`src/rtl/inst_pipe_reg.sv`:
```
// inst_pipe_reg
//   Two-entry instruction pipeline register (main + skid). The main entry
//   drives the outputs. The skid entry catches a word that arrives while
//   main is stalled. in_ready is registered, so there is no combinational
//   path from out_ready back to upstream.
//
// Parameters
//   WIDTH     instruction word width
//   NOP       value presented on out_inst while out_valid=0
//   PC_WIDTH  PC sideband width (only meaningful with INST_PIPE_REG_PC_EN)
//
// Ports
//   clk        clock, rising edge
//   reset      synchronous, active-low reset
//   flush      discard all held entries at the next edge
//   in_valid   upstream offers in_inst
//   in_ready   stage can accept a word this cycle (skid entry empty)
//   in_inst    incoming instruction
//   out_valid  out_inst holds a valid entry
//   out_ready  downstream consumes this cycle
//   out_inst   presented instruction (NOP when out_valid=0)
//   pc_in      PC captured with in_inst     (INST_PIPE_REG_PC_EN only)
//   pc_out     PC of presented instruction  (INST_PIPE_REG_PC_EN only)
//
// Configuration macro
//   INST_PIPE_REG_PC_EN  adds the pc_in/pc_out sideband and its storage.
module inst_pipe_reg #(
  parameter int               WIDTH    = 32,
  parameter logic [WIDTH-1:0] NOP      = {WIDTH{1'b0}},
  parameter int               PC_WIDTH = 32
) (
  input  logic             clk,
  input  logic             reset,
  input  logic             flush,
  input  logic             in_valid,
  output logic             in_ready,
  input  logic [WIDTH-1:0] in_inst,
  output logic             out_valid,
  input  logic             out_ready,
  output logic [WIDTH-1:0] out_inst
`ifdef INST_PIPE_REG_PC_EN
  ,
  input  logic [PC_WIDTH-1:0] pc_in,
  output logic [PC_WIDTH-1:0] pc_out
`endif
);

  // The PC travels as the upper bits of a single payload word, so it
  // follows its instruction through main/skid with no extra control.
`ifdef INST_PIPE_REG_PC_EN
  localparam int PW = WIDTH + PC_WIDTH;
`else
  // PC_WIDTH contributes no storage in this build.
  localparam int PW = WIDTH + 0 * PC_WIDTH;
`endif

  logic [PW-1:0] in_data;
  logic [PW-1:0] main_data;
  logic [PW-1:0] skid_data;
  logic          main_valid;
  logic          skid_valid;
  logic          ready_q;
  logic          accept;
  logic          pop;

`ifdef INST_PIPE_REG_PC_EN
  assign in_data = {pc_in, in_inst};
`else
  assign in_data = in_inst;
`endif

  assign accept = in_valid & ready_q;
  assign pop    = main_valid & out_ready;

  // Invariant: skid_valid implies main_valid. When main is free (empty or
  // popping), skid drains into it first and a new word goes behind it;
  // otherwise a new word can only land in skid, which accept guarantees
  // is empty. ready_q tracks the next skid state so in_ready is a flop.
  always_ff @(posedge clk) begin
    if (!reset || flush) begin
      main_valid <= 1'b0;
      skid_valid <= 1'b0;
      ready_q    <= 1'b1;
    end else if (pop || !main_valid) begin
      if (skid_valid) begin
        main_valid <= 1'b1;
        main_data  <= skid_data;
        skid_valid <= accept;
        ready_q    <= ~accept;
        if (accept) begin
          skid_data <= in_data;
        end
      end else begin
        main_valid <= accept;
        ready_q    <= 1'b1;
        if (accept) begin
          main_data <= in_data;
        end
      end
    end else if (accept) begin
      skid_valid <= 1'b1;
      skid_data  <= in_data;
      ready_q    <= 1'b0;
    end
  end

  assign in_ready  = ready_q;
  assign out_valid = main_valid;
  assign out_inst  = main_valid ? main_data[WIDTH-1:0] : NOP;

`ifdef INST_PIPE_REG_PC_EN
  assign pc_out = main_valid ? main_data[PW-1:WIDTH] : {PC_WIDTH{1'b0}};
`endif

endmodule

```
`config.mk`:
```
export PLATFORM = ihp-sg13g2
export DESIGN_NAME = inst_pipe_reg
export DESIGN_NICKNAME = d
export VERILOG_FILES = /design/src/rtl/inst_pipe_reg.sv
export SDC_FILE = /design/constraint.sdc
export NUM_CORES = 1
export LEC_CHECK = 0
export ABC_AREA = 1
export BUFFER_PORTS_ARGS = -buffer_cell sg13g2_buf_4
export CAP_MARGIN = 20
export CORE_UTILIZATION = 50
export CTS_BUF_LIST = sg13g2_buf_8
export DETAILED_ROUTE_END_ITERATION = 16
export PLACE_DENSITY = 0.72
export RECOVER_POWER = 50
export SYNTH_ARGS = -nofsm -noshare
export SYNTH_HDL_FRONTEND = slang
export SYNTH_SLANG_ARGS = --single-unit
```
`constraint.sdc`:
```
create_clock -name clk -period 1.5 [get_ports clk]
set_input_delay 0.3 -clock clk [delete_from_list [all_inputs] [get_ports clk]]
set_output_delay 0.3 -clock clk [all_outputs]
set_load 0.05 [all_outputs]
```
==> flow_summary.yaml, run 1 <==
detailed_routing:
  drt_iter0_markers: 176
  wirelength_mm: 12.4
  routedLengthmetal2_mm: 6.62
  antenna_left: 0
  metal4_wirelength_um: 422
  wire_per_inst_um: 19.1
  via_count: 3219
  first_pass_iters: 4
  drc: 0
  dr_wl_metal3_mm: 5.40
  via_per_inst: 4.94
clock_tree:
  clock-sinks: 67
  htreeDepth: 4
  cts_inserted_buffers: 17
  clkLatencyLatePin_ns: 0.22
  cts_buffer_depth: 2
  postCtsSetupBuffers: 0
  cts-resized-gates: 0
  clk_pin_slew_worst_paths_ns: 0.03
  cts_tree: "built"
  cts_root_buf: "buf_8"
  ctsHoldBuffers: 0
critical_path:
  setup.worst_path.class: "reg -> out"
  cpPeakStageDelay_ns: 0.29
  worstPathArrival_ns: 1.09
  critPathSlowestCell: "dfrbpq_1"
  r2r_setup_slack_ns: 0.21
  cp_max_fo: 8
  start_kind: "register"
  crit_required_ns: 1.20
  crit_path_end_kind: "primary output"
  rr_startpoint: "skid_valid"
  cp_cell_sequence: "buf_8 > buf_1 > nand2_1 > inv_1 > buf_4"
  reg2reg_to: "skid_data[1]"
  reg2reg_depth: 6
yosys:
  syn_inst: 471
  netlist_area_um2: 6310
  synth_seq_area_share_pct: 52.0
  synth-seq-cells: 67
  yosysWarnings: 1
  postSynthAreaPerCell_um2: 13.4
  synth_top_cell_by_area: "dfrbpq_1"
  synth_commonest_cells: "262 x nand2_1, 67 x dfrbpq_1, 64 x nand3_1"
  netlist_top_cells_area: "dfrbpq_1 52%, nand2_1 30%, nand3_1 9.2%"
  synth-main-ff-cell: "dfrbpq_1"
  synth_most_common_cell: "nand2_1"
  yosysTopAreaCellShare_pct: 52.0
  synthDistinctLibCells: 13
global_route:
  grt_pass1_vias: 3237
  grt_overflow: 0
  antenna_found_initial: 0
  track_usage_pct: 8.18
  grt_max_degree: 17
  grt_pass1_wl_mm: 20.3
timing:
  drv_fanout: 1
  max_slew_margin_pct: 89.1
  period_minus_slack_ns: 1.39
  fin_ws_ns: 0.109
  timing.setup.tns_ns: 0
  skew_ns: 0.00330
  tightest_slew_ns: 0.274
  setup_viol: 0
  period_share_pct: 92.7
  rsz0062_at_grt: "no"
  hold_violations: 0
  drv_slew: 0
  clock.fmax_ghz: 0.719
run_status:
  violations: "max-fanout violations"
  status: "complete, but fails checks"
die:
  die_area_um2: 21700
  rows: 29
  start_util_pct: 51.5
  die_x_um: 147
  coreArea_um2: 12300
  nWellTaps: 0
  die_h_um: 147
  ios: 71
layout:
  syn_to_final_growth_pct: 32.1
  final_util_pct: 68.0
  nets: 677
  drive_above_1_share_pct: 13.4
  stdcell_area_um2: 8330
  antenna_cells: 0
place:
  place_area_um2: 7910
  routabilityCongestion: 0.480
  pre_cts_ws_ns: 0.257
  port_buffers: 70
  dp_hpwl_mm: 9.90
hold_path:
  hold_start: "in_inst[25]"
  hold_class: "in -> reg"
  min_to: "skid_data[25]"
  whs_path_depth: 3
job:
  cap_viol_max_count: 0
power:
  p_per_area_nw_per_um2: 565
  p_leak_uw: 0.289
  ir_worst_vdd_mv: 15.8
-- kinds of logic after synthesis --
logic type,after synthesis,share of synthesized area (%)
other,1,0.115
flip-flops,67,52.0
buffers and inverters,66,6.79
AND/OR/NAND/NOR,337,41.1
-- state kept, by name (all words and copies together), names as in the netlist --
name	cells
main_data	32
skid_data	32
in_ready	1
out_valid	1
skid_valid	1
-- cells in the final DEF (no fill, tap or decap) --
master	instances
tiehi	67
nand4_1	1
nand3_1	64
dfrbpq_1	67
buf_4	66
nor2_1	4
buf_1	44
inv_1	50
buf_8	18
nand2b_1	2
nand2_2	1
nand2_1	265
buf_2	2
-- critical path, delay by kind of cell, from the launching register on --
family	cells	cell delay, ns
buf+inv	4	0.48
simple gates	1	0.10
flops	1	0.29
-- how the worst max path moves through the flow --
stage	start	end	slack [ns]
final	out_valid	out_inst[3]	0.11
after global routing	out_valid	out_inst[3]	0.003
after CTS	out_valid	out_inst[5]	0.08
after detailed placement	flush	main_data[15]	0.26
after global placement	flush	skid_data[11]	0.27
after floorplan	out_valid	out_inst[10]	0.36
-- report_power, final --
part           internal [µW]  switching, µW
Sequential              2790           92.5
Combinational            185            258
Clock                    849            527
Total                   3830            878
-- per-stage QoR --
step / hold slack, ns / std cells / power (µW)
floorplan: 0.266 / 537 / 3160
global placement: 0.276 / 621 / 3340
detailed placement: 0.278 / 621 / 3350
CTS: 0.239 / 651 / 4740
global route: 0.247 / 651 / 4900
finish: 0.255 / 651 / 4700
-- cell type report --
class / count / area, µm²
clock buffers: 17 / 401
clock inverters: 13 / 70.8
fillers: 660 / 3930
inverters: 37 / 201
multi-input cells: 337 / 2570
flip-flops and latches: 67 / 3280
tie cells: 67 / 486
repair buffers: 113 / 1320
-- routing by layer --
| metal | vias up | share of wire (%) | global-route usage (%) |
|---|---|---|---|
| Metal2 | 1381 | 53 | 21.4 |
| Metal4 | 0 | 3.4 | 0 |
| Metal1 | 1769 | - | - |
| Metal5 | - | 0 | 0 |
| Metal3 | 69 | 43 | 12.4 |
No activity file was read; power rests on OpenSTA's default activity.
==> run 2: changes to the inputs <==
==> constraint.sdc (replaced) <==
create_clock -name clk -period 1.4 [get_ports clk]
set_input_delay 0.28 -clock clk [delete_from_list [all_inputs] [get_ports clk]]
set_output_delay 0.28 -clock clk [all_outputs]
set_load 0.05 [all_outputs]
==> run 2 against run 1 <==
Net effect: the run still ends with max-fanout violations unresolved; setup slack improved by 0.029 ns; via count decreased by 0.31%; largest power group unchanged; count of clock-buffer cells in the layout unchanged.
==> flow_summary.yaml, run 2 (synthesis results as in run 1) <==
clock_tree:
  clock-sinks: 67
  cts_root_buf: "buf_8"
  clkLatencyLatePin_ns: 0.22
  cts_tree: "built"
  cts_buffer_depth: 2
  cts_inserted_buffers: 17
  htreeDepth: 4
  clk_pin_slew_worst_paths_ns: 0.03
  postCtsSetupBuffers: 0
die:
  ios: 71
  rows: 29
  nWellTaps: 0
  coreArea_um2: 12300
  die_h_um: 147
  die_x_um: 147
  start_util_pct: 51.5
  die_area_um2: 21700
power:
  p_total_uw: 5030
  p_leak_uw: 0.288
  p_per_area_nw_per_um2: 607
  ir_worst_vdd_mv: 10.6
layout:
  reg_top3: "main_data x32, skid_data x32"
  stdcell_area_um2: 8280
  final_cell_mix: "263 x nand2_1, 67 x dfrbpq_1, 67 x tiehi, 64 x nand3_1, 63 x buf_4"
  nets: 673
  syn_to_final_growth_pct: 31.3
  fillers: 672
  final_common_cell: "nand2_1"
  drive_above_1_share_pct: 13.4
  antenna_cells: 0
  layout.cells.non_filler: 647
global_route:
  grt_pass1_wl_mm: 21.2
  grt_max_degree: 17
  grt_pass1_vias: 3416
  grt_overflow: 0
  antenna_found_initial: 0
  track_usage_pct: 8.60
detailed_routing:
  wire_per_inst_um: 19.8
  antenna_left: 0
  via_per_inst: 4.96
  via_count: 3209
  drc: 0
  first_pass_iters: 4
  wirelength_mm: 12.8
  drt_iter0_markers: 208
critical_path:
  cp_max_fo: 8
  reg2reg_to: "main_data[15]"
  cp_top_family: "buffers and inverters"
  crit_buf_inv: 4
  cp_cell_sequence: "buf_2 > buf_2 > nand2_1 > inv_1 > buf_4"
  reg2reg_depth: 6
  crit_required_ns: 1.12
  crit_path_end_kind: "primary output"
  setup.worst_path.class: "reg -> out"
  rr_startpoint: "skid_valid"
  cpPeakStageDelay_ns: 0.25
  start_kind: "register"
  cp_common_cell: "buf_2"
  worstPathArrival_ns: 0.98
  r2r_setup_slack_ns: 0.14
  critPathSlowestCell: "dfrbpq_1"
timing:
  max_slew_margin_pct: 90.7
  hold_violations: 0
  fin_ws_ns: 0.138
  period_minus_slack_ns: 1.26
  tightest_slew_ns: 0.232
  drv_fanout: 1
  skew_ns: 0.00213
  drv_slew: 0
  rsz0062_at_grt: "no"
  setup_viol: 0
  period_share_pct: 90.1
  clock.fmax_ghz: 0.793
  timing.setup.tns_ns: 0
run_status:
  status: "complete, but fails checks"
  violations: "max-fanout violations"
place:
  port_buffers: 70
  dp_hpwl_mm: 10.4
  place_area_um2: 7860
  dp.cells: 617
  pre_cts_ws_ns: 0.129
  routabilityCongestion: 0.479
hold_path:
  hold_start: "in_inst[25]"
  whs_path_depth: 3
  min_to: "skid_data[25]"
  hold_class: "in -> reg"
job:
  cap_viol_max_count: 0
-- run 2: worst min-delay path: stages --
cell	delay [ns]
buf_4	0.06
nand3_1	0.04
nand2_1	0.04
-- run 2: what timing repair did --
action | 4_1_cts | 5_1_grt
endpoints found under the hold margin | 0 | 0
resized for setup | 0 | 1
setup endpoints to repair | 0 | 8
hold buffers | 0 | 0
-- run 2: layout make-up --
type / instances / area, µm² / share of cell area (%)
clock buffers: 17 / 401 / 4.84
inverters: 37 / 201 / 2.43
multi-input cells: 337 / 2590 / 31.2
repair buffers: 109 / 1250 / 15.1
flip-flops and latches: 67 / 3280 / 39.6
clock inverters: 13 / 70.8 / 0.855
tie cells: 67 / 486 / 5.87
-- run 2: report_power, final --
| part | switching, µW | total [µW] | internal [µW] |
|---|---|---|---|
| clock | 549 | 1460 | 910 |
| combinational | 281 | 475 | 194 |
| sequential | 103 | 3090 | 2990 |
-- run 2: per-layer routing --
metal / track usage [%] / vias up / wire [µm]
Metal1: - / 1761 / -
Metal2: 22.9 / 1385 / 7160
Metal3: 12.7 / 63 / 5300
Metal4: 0 / 0 / 364
Metal5: 0 / - / 0
-- run 2: worst max path at each step --
| stage | startpoint | to | slack (ns) | cells after the start |
|---|---|---|---|---|
| floorplan | out_valid | out_inst[10] | 0.28 | 4 |
| CTS | out_valid | out_inst[18] | 0.07 | 5 |
| detailed placement | flush | main_data[15] | 0.13 | 8 |
| finish | out_valid | out_inst[18] | 0.14 | 5 |
| global route | out_valid | out_inst[23] | 0.02 | 5 |
| global placement | in_valid | skid_data[27] | 0.15 | 7 |
-- run 2: stage by stage --
stage               util [%]  hold WS (ns)
CTS                     68.0         0.229
global route            67.5         0.228
finish                  67.5         0.237
detailed placement      64.1         0.280
global placement        64.1         0.275
floorplan                  -         0.266
==> run 3: changes to the inputs <==
--- a/config.mk
+++ b/config.mk
@@ -7,7 +7,6 @@
 export LEC_CHECK = 0
 export ABC_AREA = 1
 export BUFFER_PORTS_ARGS = -buffer_cell sg13g2_buf_4
-export CAP_MARGIN = 20
 export CORE_UTILIZATION = 50
 export CTS_BUF_LIST = sg13g2_buf_8
 export DETAILED_ROUTE_END_ITERATION = 16
@@ -16,3 +15,4 @@
 export SYNTH_ARGS = -nofsm -noshare
 export SYNTH_HDL_FRONTEND = slang
 export SYNTH_SLANG_ARGS = --single-unit
+export TNS_END_PERCENT = 30
==> constraint.sdc (replaced) <==
create_clock -name clk -period 1.3 [get_ports clk]
set_input_delay 0.26 -clock clk [delete_from_list [all_inputs] [get_ports clk]]
set_output_delay 0.26 -clock clk [all_outputs]
set_load 0.05 [all_outputs]
==> run 3 against run 2 <==
Net effect: the run still ends with max-fanout violations unresolved; largest cell class unchanged; sequential share of layout area decreased by 0.36 points; flip-flop and latch count unchanged; critical path type unchanged; via count increased by 2.5%; sequential power increased by 8.1%; global-route usage decreased by 0.20 points; worst hold slack got worse by 0.025 ns.
==> flow_summary.yaml, run 3 (synthesis results as in run 1) <==
timing:
  hold_violations: 0
  tightest_slew_ns: 0.259
  period_share_pct: 93.3
  timing.setup.tns_ns: 0
  drv_fanout: 1
  period_minus_slack_ns: 1.21
  skew_ns: 0.00369
  max_slew_margin_pct: 89.7
  rsz0062_at_grt: "no"
  clock.fmax_ghz: 0.825
  setup_viol: 0
  drv_slew: 0
global_route:
  grt_pass1_wl_mm: 20.8
  track_usage_pct: 8.40
  grt_pass1_vias: 3387
  grt_max_degree: 17
  antenna_found_initial: 0
  grt_overflow: 0
detailed_routing:
  drt_iter0_markers: 168
  wire_per_inst_um: 19.6
  routedLengthmetal2_mm: 6.84
  wirelength_mm: 12.8
  dr_wl_metal3_mm: 5.75
  antenna_left: 0
  via_count: 3289
  via_per_inst: 5.04
  metal4_wirelength_um: 230
  drc: 0
  first_pass_iters: 4
critical_path:
  crit_required_ns: 1.04
  reg2reg_depth: 6
  crit_path_end_kind: "primary output"
  cp_max_fo: 7
  worstPathArrival_ns: 0.95
  critPathSlowestCell: "dfrbpq_2"
  cp_cell_sequence: "buf_4 > buf_2 > nand2_1 > inv_1 > buf_4"
  r2r_setup_slack_ns: 0.16
  cp_common_cell: "buf_4"
  start_kind: "register"
  setup.worst_path.class: "reg -> out"
  rr_startpoint: "in_ready"
  reg2reg_to: "skid_data[20]"
  cpPeakStageDelay_ns: 0.22
place:
  dp.cells: 623
  place_area_um2: 7910
  port_buffers: 70
  routabilityCongestion: 0.482
  dp_hpwl_mm: 10.3
hold_path:
  hold_class: "in -> reg"
  whs_path_depth: 3
  hold_start: "in_inst[18]"
  min_to: "skid_data[18]"
die:
  die_x_um: 147
  die_h_um: 147
  die_area_um2: 21700
  nWellTaps: 0
  start_util_pct: 51.5
  ios: 71
  rows: 29
  coreArea_um2: 12300
job:
  cap_viol_max_count: 0
run_status:
  status: "complete, but fails checks"
  violations: "max-fanout violations"
layout:
  syn_to_final_growth_pct: 32.5
  final_common_cell: "nand2_1"
  stdcell_area_um2: 8360
  nets: 679
  reg_top3: "main_data x32, skid_data x32"
  fillers: 646
  drive_above_1_share_pct: 14.1
  antenna_cells: 0
  layout.cells.non_filler: 653
  final_cell_mix: "265 x nand2_1, 69 x buf_4, 67 x tiehi, 66 x dfrbpq_1, 64 x nand3_1"
power:
  combPwrFrac_pct: 9.5
  seqPwrFrac_pct: 61.5
  p_leak_uw: 0.286
  ir_worst_vdd_mv: 22.2
  clock_power_share_pct: 29.0
  cell_internal_pwr_uw: 4420
  p_total_uw: 5420
  swShare_pct: 18.6
  p_per_area_nw_per_um2: 649
  p_sw_uw: 1010
clock_tree:
  clock-sinks: 67
  cts_root_buf: "buf_8"
  cts_buffer_depth: 2
  htreeDepth: 4
  cts_tree: "built"
  clk_pin_slew_worst_paths_ns: 0.03
  clkLatencyLatePin_ns: 0.23
  cts_inserted_buffers: 17
==> run 3: changes by cell type in the layout (fill, tap and decap cells not counted) <==
| cell | delta |
|---|---|
| dfrbpq_2 | +1 |
| nor2_2 | -1 |
| inv_2 | +1 |
| nand2_1 | +2 |
| nor2_1 | +1 |
| nand2_2 | -2 |
| inv_1 | -1 |
| buf_4 | +6 |
| dfrbpq_1 | -1 |
==> run 3: worst max-delay path, delay by kind of cell, from the launching register on <==
family | cells | cell delay [ns]
flops | 1 | 0.22
simple gates | 1 | 0.07
buf+inv | 4 | 0.42
==> run 3: metal layers <==
metal   GRT usage (%)  part of all wire, %  vias up
Metal5              0                    0        -
Metal2           20.7                   53     1462
Metal1              -                    -     1773
Metal4              0                  1.8        0
Metal3           13.7                   45       54
==> run 3: timing repair <==
| item | in CTS | in global routing |
|---|---|---|
| setup buffers | 0 | 0 |
| hold buffers | 0 | 0 |
| resized for setup | 2 | 1 |
| setup endpoints to repair | 7 | 11 |
==> run 3: worst max path at each step <==
| stage | start | to | slack (ns) | depth (start not counted) |
|---|---|---|---|---|
| 6_report | out_valid | out_inst[18] | 0.09 | 5 |
| 3_3_place_gp | out_ready | skid_data[24] | 0.15 | 8 |
| 2_1_floorplan | out_valid | out_inst[10] | 0.20 | 4 |
| 3_5_place_dp | flush | skid_data[20] | 0.13 | 8 |
| 5_1_grt | out_valid | out_inst[18] | 0.001 | 5 |
| 4_1_cts | out_valid | out_inst[18] | 0.001 | 5 |
==> run 3: through the flow <==
stage | utilization (%) | hold WS, ns | setup WS, ns
2_1_floorplan | - | 0.266 | 0.198
3_3_place_gp | 64.5 | 0.275 | 0.150
3_5_place_dp | 64.5 | 0.279 | 0.135
4_1_cts | 68.4 | 0.207 | 0.00140
5_1_grt | 68.2 | 0.191 | 0.00133
6_report | 68.2 | 0.213 | 0.0877
==> run 3: layout make-up <==
class	count	area [µm²]	share of cell area (%)
clock buffer	17	401	4.80
clock inverter	13	70.8	0.846
inverter	37	203	2.43
multi-input combinational	337	2580	30.8
sequential	67	3280	39.3
tie	67	486	5.82
timing repair buffer	115	1340	16.0
==> run 3: power groups by stage <==
stage / combinational, µW / sequential, µW / clock [µW]
3_5_place_dp: 516 / 3360 / 0
4_1_cts: 519 / 3330 / 1600
2_1_floorplan: 322 / 3320 / 0
3_3_place_gp: 500 / 3350 / 0
6_report: 515 / 3340 / 1570
5_1_grt: 579 / 3360 / 1700
